[src/rtl/decode_seq.sv]
// rtl/decode_seq.sv - registered binary-to-one-hot decoder with level, pulse and scan modes
//
// Purpose:
//   Accepts a binary code over a valid/ready handshake and drives a glitch-free
//   registered one-hot select bus. Three modes are supported:
//   level (latched), pulse (timed strobe) and scan (walk from code to top output).
//   Optional macro DECODE_SEQ_ERR_EN adds an err strobe.
//   With this macro, an illegal code is dropped instead of clearing the outputs.
//
// Parameters:
//   IN_W        width of the binary code
//   NUM_OUT     number of one-hot outputs (2 .. 2**IN_W)
//   HOLD_CYCLES cycles each one-hot value is held in pulse/scan (>= 1)
//
// Ports:
//   clk       rising-edge clock
//   rst       synchronous active-high reset
//   en        block enable, low aborts any activity
//   mode      00 level, 01 pulse, 10 scan, 11 level
//   de_in     binary code
//   in_valid  command present
//   in_ready  command can be accepted (IDLE or LEVEL while enabled)
//   de_out    registered one-hot select, or all-zero
//   busy      high while in PULSE or SCAN
//   done      one-cycle completion strobe for pulse/scan
//   err       (DECODE_SEQ_ERR_EN only) one-cycle strobe on an accepted illegal code

module decode_seq #(
  parameter int IN_W        = 4,
  parameter int NUM_OUT     = 16,
  parameter int HOLD_CYCLES = 4
) (
  input  logic               clk,
  input  logic               rst,
  input  logic               en,
  input  logic [1:0]         mode,
  input  logic [IN_W-1:0]    de_in,
  input  logic               in_valid,
  output logic               in_ready,
  output logic [NUM_OUT-1:0] de_out,
  output logic               busy,
  output logic               done
`ifdef DECODE_SEQ_ERR_EN
  ,
  output logic               err
`endif
);

  localparam int CNT_W = $clog2(HOLD_CYCLES + 1);

  typedef enum logic [1:0] {
    S_IDLE  = 2'd0,
    S_LEVEL = 2'd1,
    S_PULSE = 2'd2,
    S_SCAN  = 2'd3
  } state_t;

  state_t             state, state_nxt;
  logic [IN_W-1:0]    idx, idx_nxt;
  logic [CNT_W-1:0]   cnt, cnt_nxt;
  logic [NUM_OUT-1:0] de_nxt;
  logic               done_nxt;
  logic               busy_nxt;
  logic               accept;
  logic               illegal;
  logic               last_hold;
  logic               last_idx;
`ifdef DECODE_SEQ_ERR_EN
  logic               err_nxt;
`endif

  function automatic logic [NUM_OUT-1:0] onehot(input logic [IN_W-1:0] i);
    return NUM_OUT'(1) << i;
  endfunction

  assign in_ready  = en && (state == S_IDLE || state == S_LEVEL);
  assign accept    = in_valid && in_ready;
  assign illegal   = 32'(de_in) >= NUM_OUT;
  // cnt holds the cycles left in the current window, including the present one
  assign last_hold = (cnt == CNT_W'(1));
  assign last_idx  = (32'(idx) == NUM_OUT - 1);

  // State register, together with the registered outputs and counters
  always_ff @(posedge clk) begin
    if (rst) begin
      state  <= S_IDLE;
      idx    <= '0;
      cnt    <= '0;
      de_out <= '0;
      done   <= 1'b0;
      busy   <= 1'b0;
`ifdef DECODE_SEQ_ERR_EN
      err    <= 1'b0;
`endif
    end else begin
      state  <= state_nxt;
      idx    <= idx_nxt;
      cnt    <= cnt_nxt;
      de_out <= de_nxt;
      done   <= done_nxt;
      busy   <= busy_nxt;
`ifdef DECODE_SEQ_ERR_EN
      err    <= err_nxt;
`endif
    end
  end

  // Next-state logic; an abort (en low) wins over any completion on the same edge
  always_comb begin
    state_nxt = state;
    if (!en) begin
      state_nxt = S_IDLE;
    end else if (accept) begin
      if (illegal) begin
`ifdef DECODE_SEQ_ERR_EN
        state_nxt = state;
`else
        state_nxt = S_IDLE;
`endif
      end else begin
        case (mode)
          2'b01:   state_nxt = S_PULSE;
          2'b10:   state_nxt = S_SCAN;
          default: state_nxt = S_LEVEL;
        endcase
      end
    end else begin
      case (state)
        S_PULSE: if (last_hold) state_nxt = S_IDLE;
        S_SCAN:  if (last_hold && last_idx) state_nxt = S_IDLE;
        default: state_nxt = state;
      endcase
    end
  end

  // Next-output logic: the values the output registers take on the coming edge
  always_comb begin
    de_nxt   = de_out;
    done_nxt = 1'b0;
    idx_nxt  = idx;
    cnt_nxt  = cnt;
`ifdef DECODE_SEQ_ERR_EN
    err_nxt  = 1'b0;
`endif
    if (!en) begin
      de_nxt  = '0;
      idx_nxt = '0;
      cnt_nxt = '0;
    end else if (accept) begin
      if (illegal) begin
`ifdef DECODE_SEQ_ERR_EN
        // Command dropped: outputs and counters hold, only err strobes
        err_nxt = 1'b1;
`else
        de_nxt  = '0;
        idx_nxt = '0;
        cnt_nxt = '0;
`endif
      end else begin
        de_nxt  = onehot(de_in);
        idx_nxt = de_in;
        cnt_nxt = CNT_W'(HOLD_CYCLES);
      end
    end else begin
      case (state)
        S_PULSE: begin
          if (last_hold) begin
            de_nxt   = '0;
            done_nxt = 1'b1;
            cnt_nxt  = '0;
          end else begin
            cnt_nxt = cnt - CNT_W'(1);
          end
        end
        S_SCAN: begin
          if (last_hold) begin
            if (last_idx) begin
              // Top output finished: stop, no wrap-around to output 0
              de_nxt   = '0;
              done_nxt = 1'b1;
              cnt_nxt  = '0;
            end else begin
              idx_nxt = idx + IN_W'(1);
              de_nxt  = onehot(idx + IN_W'(1));
              cnt_nxt = CNT_W'(HOLD_CYCLES);
            end
          end else begin
            cnt_nxt = cnt - CNT_W'(1);
          end
        end
        default: begin
          de_nxt = de_out;
        end
      endcase
    end
    busy_nxt = (state_nxt == S_PULSE) || (state_nxt == S_SCAN);
  end

endmodule

[config.mk]
export PLATFORM = asap7
export DESIGN_NAME = decode_seq
export DESIGN_NICKNAME = d
export VERILOG_FILES = /design/src/rtl/decode_seq.sv
export SDC_FILE = /design/constraint.sdc
export NUM_CORES = 1
export LEC_CHECK = 0
export BUFFER_PORTS_ARGS = -buffer_cell BUFx3_ASAP7_75t_R
export CORE_UTILIZATION = 60
export CORNER = BC
export CTS_CLUSTER_SIZE = 14
export DETAILED_ROUTE_END_ITERATION = 8
export PLACE_DENSITY = 0.87
export SYNTH_ARGS = -nofsm -noshare
export SYNTH_HDL_FRONTEND = slang
export SYNTH_SLANG_ARGS = --single-unit
[constraint.sdc]
# times in ps, capacitances in fF
create_clock -name clk -period 410 [get_ports clk]
set_clock_uncertainty 15 [all_clocks]
set_input_delay 20.5 -clock clk [delete_from_list [all_inputs] [get_ports clk]]
set_output_delay 20.5 -clock clk [all_outputs]
set_load 2 [all_outputs]
# Word level (Yosys, flattened, before mapping)
# Index checks and enable logic that the tools add are counted.
dict set report word_totals {
  in_bits 10
  n_memories 0
  wordCells 62
  reg_bits 27
  romBits 0
  ramBits 0
  output_inout_bits 19
  latch_bits 0
}
dict set report op_classes {
  n_shift 2
  n_addsub 2
  order_cmp 0
  n_div 0
  eq_ne 12
  mul 0
  n_reduce_logical 14
  muxes 24
  n_bitwise 1
}
# operator count
set ops {}
lappend ops {{16-bit two-way mux} 4}
lappend ops {{16-bit case mux with 2 select lines} 1}
lappend ops {{1-bit by 4-bit left shift with 16-bit output, first input constant} 2}
lappend ops {{4-bit two-way mux} 4}
lappend ops {{3-bit two-way mux} 4}
lappend ops {{2-bit == test, second input constant} 5}
lappend ops {{2-bit two-way mux} 4}
lappend ops {{2-bit case mux with 2 select lines} 2}
lappend ops {{3-bit != test, second input constant} 2}
lappend ops {{3-bit case mux with 2 select lines} 1}
lappend ops {{3-bit AND reduction} 2}
lappend ops {{2-bit nonzero test} 3}
lappend ops {{4-bit by 1-bit adder with 4-bit output, second input constant} 1}
lappend ops {{2-bit by 1-bit == test with 1-bit output, second input constant} 2}
lappend ops {{4-bit == test, second input constant} 1}
lappend ops {{3-bit by 1-bit == test with 1-bit output, second input constant} 1}
lappend ops {{1-bit logical AND} 3}
lappend ops {{1-bit two-way mux} 3}
lappend ops {{3-bit nonzero test} 1}
lappend ops {{3-bit OR reduction} 1}
lappend ops {{3-bit by 1-bit subtractor with 3-bit output, second input constant} 1}
lappend ops {{2-bit zero test} 1}
lappend ops {{1-bit logical OR} 2}
lappend ops {{2-bit != test, second input constant} 1}
lappend ops {{3 further kinds} 3}

# Longest topological paths before layout
# Gate-level depths: netlist (run 1).
dict set report logic_depth {
  word_depth 8
  ltp_mapped 7
  depth_no_buf 4
}

# Worst setup path after synthesis (run 1)
# Ideal clock, no wire load.
dict set report synth_path {
  kind {reg-to-reg}
  start {reg busy (netlist name)}
  end {reg de_out[12]}
  setup_slack_ps 223.6
  path_buffers 3
  t_arrival_ps 156.2
  path_stages_with_launch 6
  period_less_slack_ps 186.4
  t_required_ps 379.8
  setup_ps 15.2
  cell_sequence {DFFHQNx1 BUFx4f OA31x2 BUFx6f BUFx2 OA211x2}
}
# element line_no
set synth_lines {}
lappend synth_lines {{end signal: assignment} 99} ;# de_out <= de_nxt;
lappend synth_lines {{end: declaration} 40} ;# output logic [NUM_OUT-1:0] de_out,

==> reports/summary.txt, run 1 <==
Peak VDD IR: 2020 uV
register area share after synthesis: 0.322
DR iter-0 viols: 100
crit path launch type: flip-flop
Power per Cell Area: 6950 nW/um2
Via density: 6.84
pre-CTS setup slack: 141 ps
RSZ-0062 raised after global routing: no
routed via count: 1,751
ys flop type: DFFHQNx1
total clock buffers created by CTS: 3
chip height: 8.26 um
GR Util M2: 0.178
WP data arrival: 290 ps
critical path's slowest cell: DFFHQNx1
num rows: 22
Initial Util: 0.638
final wirelength: 431 um
Syn Nets: 199
Final Max Tran Viols: 0
Layout area overhead: 11.3%
ratio of cells with drive above 1 in the final layout: 0.302
CP max FO: 38
post-route ant nets: 0
minimum clock period: 266 ps
final setup margin: 144 ps
critical-path cell list: NAND3x2 > OA31x2 > NOR2x1 > AO32x1
multi-input combinational cell area: 12.8 um2
Max stage delay on crit path: 76 ps
clock latency on the worst-skew pair: 38 ps
Synth Instances: 189
status: finished, final reports clean
maximum clock rate: 3750 MHz
CTS tree: built
clk buf depth: 2
type of the tightest min-delay check: primary input to flip-flop
leading cell types in the layout, fill and taps excluded: INVx1 (29), BUFx3 (28), DFFHQNx1 (26)
final setup fails: 0
#FFs+latches synth: 26
M3 WL: 215 um
register area: 7.58 um2
Ys Warns: 1
worst hold start: de_in[3]
Worst-Margin Slew: 117 ps
Mean Syn Cell Area: 0.125 um2
Layout Nets: 223
antenna fix cells: 0
vias in the first global route: 1,634
Yosys cell types: 27
Final Hold Viols: 0
drt drc: 0
Worst Path Required: 433 ps
PortBufs: 28
Core Region: 36.9 um2
WL M4: 55 um
wire length per cell: 1.68 um
clock slew at reported path FFs: 33 ps
top-area cell type share of the netlist area: 0.322
CTS Sinks: 26
most common cell after layout, fill and taps aside: INVx1
GR Util M3: 0.161
WS Path Type: flip-flop to flip-flop
max_slew headroom: 0.635
Max Cap Viol: 0
Total GRT Usage: 0.0798
async set-reset flop share out of synthesis: 0
r2r startpoint: busy
Leak: 16.3 nW
Fillers: 198
routing usage on M4: 0.0215
Total Die Area: 68.3 um2
Horiz. Die Dim: 8.26 um
H-tree levels: 1
Crit. End Element: flip-flop
TritonRoute pass-1 iters: 3
gpl congestion: 0.505
Final TNS setup: 0 ps
first-pass GRT wire length: 701 um
grt ovf: 0
Synth Cell Area: 23.5 um2
Critical Path Start: busy
PostCTS Resize Cnt: 0
post-DP HPWL: 322 um
top cell type by total area after synthesis: DFFHQNx1
Post-CTS Setup Inserts: 0
M2 Wirelength: 143 um
CTS root buf: BUFx2
largest net degree at the start of global routing: 39
main area contributors after synthesis: DFFHQNx1 (32%), NAND2x1 (7.8%), OA211x2 (6.9%)
layer with the highest usage: M2
IO Pins: 29
fin crit share: 0.650
## Yosys cell counts (all sizes together) (2+ instances only)
master  instances
XOR2            2
OR3             5
INV            29
NAND2          21
AND3           21
AO32           10
OAI21           3
AOI21           2
AND2            5
AO21           10
AO221           5
DFFHQN         26
AOI211          2
OA211          14
NOR2            8
BUF            15
AND4            6
## cells by family (layout without fill, tap and decap cells)
family | Yosys count | after routing | synth area share
xor gates and xnor gates | 2 | 2 | 0.0136
and+or+nand+nor | 68 | 68 | 0.281
DFF | 26 | 26 | 0.322
buffers and inverters | 44 | 67 | 0.133
AOI/OAI and AO/OA | 49 | 49 | 0.251
## layout make-up
class / count / area share
Multi-Input combinational cell: 119 / 0.490
Sequential cell: 26 / 0.290
Timing Repair Buffer: 34 / 0.110
Tap cell: 44 / 0.0490
Inverter: 29 / 0.0484
Clock buffer: 4 / 0.0128
## state kept, by name, indices dropped and copies added (netlist names)
name,flops
busy,1
de_out,16
idx,4
state,1
done,1
cnt,3
## per-stage QoR
stage	total power, W	util	instances	hold WS, ps	instance area (um2)
floorplan	0.000135	-	189	13.1	23.5
global placement	0.000138	0.689	246	30.6	25.4
detailed placement	0.000139	0.689	246	30.6	25.4
CTS	0.000182	0.710	256	2.45	26.2
global route	0.000186	0.710	256	1.46	26.2
finish	0.000182	0.710	256	1.57	26.2
## critical path, delay by kind of cell (launching register included)
family / cells / cell delay, ps
AND/OR/NAND/NOR: 2 / 73
AO/OA/AOI/OAI: 2 / 99
flip-flops: 1 / 76
## final timing paths
kind / end / slack, ps / cells after the start
max: idx[2] / 144 / 4
max reg2reg: idx[2] / 144 / 4
min: idx[3] / 2 / 4
min reg2reg: de_out[1] / 32 / 2
## what timing repair did
action,in CTS,in global routing
hold endpoints to repair,6,0
hold buffers,6,0
setup endpoints to repair,0,0
## per-layer routing
metal / vias up / share of wire
M5: 0 / 0.037
M1: 707 / -
M6: 0 / 0
M2: 876 / 0.33
M7: - / 0
M3: 141 / 0.50
M4: 27 / 0.13
## where the power goes
part	total [W]	internal, W	switching, W
registers	0.000101	0.0000984	0.00000289
clock network	0.0000453	0.0000159	0.0000294
logic	0.0000353	0.0000163	0.0000190
Note: power is estimated with default switching activity, not from simulation.
==> run 2, diff against run 1 <==
ABC_AREA = 1   (was default)
CORE_UTILIZATION = 57   (was 60)
PLACE_DENSITY = 0.83   (was 0.87)
clock period = 260 ps   (was 410 ps; I/O delays follow)
==> reports/summary.txt, run 2 <==
most common cell after layout, fill and taps aside: INVx1
delay-heaviest family, CP: simple AND/OR/NAND/NOR gates
main area contributors after synthesis: DFFHQNx1 (30%), AOI21x1 (11%), OAI21x1 (9.8%)
Power per Cell Area: 9790 nW/um2 (+41%)
H-tree levels: 1 (unchanged)
grt ovf: 0 (unchanged)
IO Pins: 29 (unchanged)
Synth Instances: 207 (+9.5%)
CTS root buf: BUFx2
Crit. End Element: flip-flop
fin crit share: 0.787 (+0.137)
Layout Nets: 258 (+16%)
clock latency on the worst-skew pair: 37 ps (about the same)
fin cells: 294 (+15%)
critical-path cell list: BUFx3 > NOR3x1 > NOR2x1 > AO21x1 > NOR2x1
Worst-Margin Slew: 94.9 ps (-21.9 ps)
routing usage on M4: 0.0121 (-0.00943)
Final Hold Viols: 0 (unchanged)
minimum clock period: 205 ps (-61.8 ps)
placed insts: 277 (+13%)
RSZ-0062 raised after global routing: no
first-pass GRT wire length: 705 um (+0.57%)
Core Region: 42.3 um2 (+15%)
Total GRT Usage: 0.0725 (-0.00733)
top cell type by total area after synthesis: DFFHQNx1
post-route ant nets: 0 (unchanged)
Final Max Tran Viols: 0 (unchanged)
most frequent CP cell: NOR2x1
top-area cell type share of the netlist area: 0.305 (-0.0176)
Worst Path Required: 275 ps (-159 ps)
gpl congestion: 0.484 (-4.1%)
register area share after synthesis: 0.305 (-0.0176)
chip height: 8.61 um (+4.2%)
multi-input combinational cell area: 14.8 um2 (+15%)
largest net degree at the start of global routing: 19 (-51%)
layer with the highest usage: M2
Mean Syn Cell Area: 0.120 um2 (-3.4%)
status: finished, final reports clean
Largest Register: de_out
register area: 7.58 um2 (unchanged)
Yosys cell types: 27 (unchanged)
post-DP HPWL: 317 um (-1.5%)
Peak VDD IR: 2420 uV (+20%)
crit path launch type: flip-flop
type of the tightest min-delay check: primary input to flip-flop
leading cell types in the layout, fill and taps excluded: INVx1 (32), BUFx3 (30), DFFHQNx1 (26)
ratio of cells with drive above 1 in the final layout: 0.305 (+0.00299)
biggest regs: de_out: 16 flops, idx: 4 flops, cnt: 3 flops
antenna fix cells: 0 (unchanged)
final setup fails: 0 (unchanged)
Via density: 5.96 (-13%)
GR Util M2: 0.167 (-0.0103)
Crit path buffers/inverters: 1 (+1)
Post-synth top cells: INVx1 (32), DFFHQNx1 (26), AOI21x1 (24), NOR2x1 (22), OAI21x1 (21)
Ys Warns: 1 (unchanged)
max_slew headroom: 0.703 (+0.0684)
Max Cap Viol: 0 (unchanged)
PortBufs: 28 (unchanged)
#FFs+latches synth: 26 (unchanged)
Total Die Area: 74.1 um2 (+8.5%)
Initial Util: 0.588 (-0.0501)
CTS tree: built
Syn Nets: 217 (+9.0%)
num rows: 24 (+9.1%)
Horiz. Die Dim: 8.61 um (+4.2%)
DR iter-0 viols: 49 (-51%)
Synth Cell Area: 24.9 um2 (+5.8%)
most frequent cell after synthesis: INVx1
async set-reset flop share out of synthesis: 0 (unchanged)
clock slew at reported path FFs: 30 ps (-2 ps)
routed via count: 1,752 (+0.057%)
CTS Sinks: 26 (unchanged)
WS Path Type: flip-flop to flip-flop
wire length per cell: 1.38 um (-18%)
WP data arrival: 219 ps (-70 ps)
Leak: 17.8 nW (+9.6%)
total clock buffers created by CTS: 3 (unchanged)
GR Util M3: 0.139 (-0.0218)
Final TNS setup: 0 ps (unchanged)
vias in the first global route: 1,656 (+1.3%)
ys flop type: DFFHQNx1
maximum clock rate: 4890 MHz (+30%)
final wirelength: 406 um (-5.8%)
critical path's slowest cell: DFFHQNx1
clk buf depth: 2 (unchanged)
TritonRoute pass-1 iters: 2 (-1)
Fillers: 228 (+15%)
CP max FO: 13 (-66%)
drt drc: 0 (unchanged)
Max stage delay on crit path: 50 ps (-26 ps)
Largest register FFs: 16 (unchanged)
Layout area overhead: 18.4%
-- run 2: cell count changes after synthesis, moves of 7 or more --
cell / delta
OA211x2: -13
AO32x1: -10
NAND2x1: -7
AND2x2: +7
OAI21x1: +18
AOI21x1: +22
NOR2x1: +14
-- run 2: area by class of cell --
type,count,share of cell area
Timing Repair Buffer,45,0.129
Tap cell,48,0.0475
Inverter,35,0.0564
Sequential cell,26,0.257
Multi-Input combinational cell,137,0.503
Clock buffer,3,0.00742
-- run 2: kinds of logic after synthesis --
| group | count (synthesis) | synth area share |
|---|---|---|
| AO/OA/AOI/OAI | 62 | 0.296 |
| XOR/XNOR | 3 | 0.0193 |
| buffers and inverters | 44 | 0.100 |
| flip-flops | 26 | 0.305 |
| AND/OR/NAND/NOR | 72 | 0.279 |
-- run 2: worst min-delay path, stage by stage --
cell and delay (ps):
BUFx3 10, INVx1 6, NOR2x1 8, OA21x2 16
OA21x2 15
-- run 2: repair_timing --
action,CTS,global route
resized for setup,0,0
setup buffers,0,0
hold buffers,14,0
endpoints found under the hold margin,21,0
endpoints found under the setup margin,0,0
-- run 2: routing by layer --
metal	up-vias	wire length, um
M7	-	0
M6	0	0
M5	0	17
M4	22	20
M3	65	196
M2	916	172
M1	749	-
-- run 2: power breakdown --
group	internal [W]	leakage, nW	switching, W
Sequential	0.000156	4.27	0.00000312
Clock	0.0000159	0.130	0.0000435
Combinational	0.0000286	13.4	0.0000416
Total	0.000200	17.8	0.0000882
-- run 2: final timing paths --
kind / from / endpoint / cells after the start / slack (ps)
setup reg to reg: busy / de_out[14] / 5 / 55
setup / recovery: busy / de_out[14] / 5 / 55
hold reg to reg: de_out[2] / de_out[2] / 3 / 32
hold / removal: mode[0] / busy / 5 / 3
-- run 2: through the flow --
| stage | setup slack, ps | hold slack [ps] | power, W | utilization | area, um2 |
|---|---|---|---|---|---|
| after CTS | 55.9 | 1.48 | 0.000290 | 0.696 | 29.5 |
| after global placement | 56.3 | 29.1 | 0.000231 | 0.667 | 28.2 |
| after global routing | 47.2 | 1.27 | 0.000297 | 0.696 | 29.5 |
| after detailed placement | 56.3 | 29.4 | 0.000231 | 0.667 | 28.2 |
| after floorplan | 66.3 | 15.2 | 0.000218 | - | 24.9 |
| final | 55.4 | 2.62 | 0.000288 | 0.696 | 29.5 |
==> run 3, diff against run 2 <==
CORE_UTILIZATION = 52   (was 57)
PLACE_DENSITY = 0.8   (was 0.83)
clock period = 180 ps   (was 260 ps; I/O delays follow)
==> reports/summary.txt, run 3 (synthesis gave the netlist of run 2 again) <==
M3 WL: 225 um (+15%)
Largest Register: de_out
Largest register FFs: 16 (unchanged)
WP data arrival: 191 ps (-28 ps)
TritonRoute pass-1 iters: 2 (unchanged)
Total GRT Usage: 0.0733 (+0.000803)
WL M4: 35 um (+75%)
Worst-Margin Slew: 50.6 ps (-44.4 ps)
num rows: 25 (+4.2%)
most frequent CP cell: AOI21x1
chip height: 8.92 um (+3.6%)
total clock buffers created by CTS: 3 (unchanged)
status: complete, but fails checks
clk buf depth: 2 (unchanged)
Core Region: 46.3 um2 (+9.3%)
Max stage delay on crit path: 52 ps (+2 ps)
DR iter-0 viols: 8 (-84%)
Layout area overhead: 29.3%
utilization after layout: 0.695 (-0.000819)
H-tree levels: 1 (unchanged)
ratio of cells with drive above 1 in the final layout: 0.385 (+0.0797)
Post-DP Area: 29.8 um2 (+5.7%)
Max Cap Viol: 0 (unchanged)
max_slew headroom: 0.842 (+0.139)
largest net degree at the start of global routing: 22 (+3)
critical path's slowest cell: DFFHQNx1
grt ovf: 0 (unchanged)
Horiz. Die Dim: 8.92 um (+3.6%)
Final Max Tran Viols: 0 (unchanged)
Total Die Area: 79.5 um2 (+7.4%)
PortBufs: 28 (unchanged)
Levels on crit path: 6 (+1)
routed via count: 1,877 (+7.1%)
Initial Util: 0.538 (-0.0502)
crit path launch type: flip-flop
Leak: 20.7 nW (+16%)
Via density: 5.81 (-2.5%)
Power per Cell Area: 14,000 nW/um2 (+43%)
wire length per cell: 1.40 um (+1.1%)
CP max FO: 9 (-4)
post-route ant nets: 0 (unchanged)
Crit. End Element: flip-flop
most common cell after layout, fill and taps aside: BUFx3
RSZ-0062 raised after global routing: yes
maximum clock rate: 5620 MHz (+15%)
Layout Nets: 284 (+10%)
clock latency on the worst-skew pair: 38 ps (about the same)
drt drc: 0 (unchanged)
antenna fix cells: 0 (unchanged)
fin cells: 323 (+9.9%)
placed insts: 294 (+6.1%)
minimum clock period: 178 ps (-26.6 ps)
type of the tightest min-delay check: primary input to flip-flop
CTS Sinks: 26 (unchanged)
CTS root buf: BUFx2
gpl congestion: 0.509 (+5.1%)
Worst Path Required: 193 ps (-82 ps)
vias in the first global route: 1,765 (+6.6%)
Design Area, Final: 32.2 um2 (+9.2%)
reg2reg path depth: 6 (+1)
worst hold margin: -0.115 ps (-2.74 ps)
violated checks: negative hold slack
CTS tree: built
post-DP HPWL: 351 um (+11%)
biggest regs: de_out: 16 flops, idx: 4 flops, cnt: 3 flops
M2 Wirelength: 173 um (+0.58%)
leading cell types in the layout, fill and taps excluded: BUFx3 (42), INVx1 (32), BUFx2 (26)
delay-heaviest family, CP: flip-flops
Fillers: 252 (+11%)
Peak VDD IR: 3710 uV (+53%)
first-pass GRT wire length: 742 um (+5.2%)
worst hold path cell count: 6 (+1)
fin crit share: 0.989 (+0.202)
final setup fails: 0 (unchanged)
Final Hold Viols: 1 (+1)
Final TNS setup: 0 ps (unchanged)
final wirelength: 451 um (+11%)
WS Path Type: flip-flop to flip-flop
Crit path buffers/inverters: 2 (+1)
clock slew at reported path FFs: 34 ps (+3 ps)
critical-path cell list: NAND3x2 > INVx8 > NOR2x1 > BUFx6f > AOI21x1 > AOI21x1
IO Pins: 29 (unchanged)
run 3: cell types whose count changed in the layout (fill, tap and decap cells not counted), sizes merged:
| cell | before | now |
|---|---|---|
| BUF | 48 | 75 |
run 3: final timing paths:
path	start	endpoint	slack, ps
worst max register to register	busy	de_out[9]	2
worst min-delay path	de_in[2]	idx[2]	-0.1
worst max-delay path	busy	de_out[9]	2
worst min register to register	de_out[13]	de_out[13]	33
run 3: metal layers:
metal	track usage	vias up	part of all wire
M5	0.0242	0	0.035
M7	0	-	0
M6	0	0	0
M2	0.157	970	0.38
M4	0.0178	20	0.078
M1	-	802	-
M3	0.155	85	0.50
run 3: through the flow:
step | power, W | worst slack [ps]
after global routing | 0.000461 | -1.11
after global placement | 0.000342 | -1.07
after floorplan | 0.000315 | -5.49
final | 0.000450 | 1.98
after detailed placement | 0.000343 | -2.37
after CTS | 0.000449 | 2.48
run 3: tightest hold or removal path, delay by kind of cell:
family | cells | cell delay (ps)
compound gates | 2 | 15
buf+inv | 2 | 26
simple gates | 2 | 17
run 3: area by class of cell:
| type | count | area (um2) | share of cell area |
|---|---|---|---|
| Sequential cell | 26 | 7.60 | 0.236 |
| Timing Repair Buffer | 71 | 6.20 | 0.193 |
| Clock buffer | 4 | 0.335 | 0.0104 |
| Inverter | 35 | 1.66 | 0.0517 |
| Tap cell | 50 | 1.46 | 0.0453 |
| Multi-Input combinational cell | 137 | 14.9 | 0.464 |
run 3: power by group:
part	internal [W]	total (W)	switching [W]
combinational	0.0000521	0.000117	0.0000644
sequential	0.000225	0.000229	0.00000441
clock	0.0000363	0.000104	0.0000682
run 3: timing repair:
| item | CTS | global route |
|---|---|---|
| resized for setup | 2 | 2 |
| hold buffers | 23 | 0 |
| endpoints found under the setup margin | 5 | 17 |
| gates cloned | 0 | 0 |
| setup buffers | 0 | 2 |
| endpoints found under the hold margin | 26 | 0 |
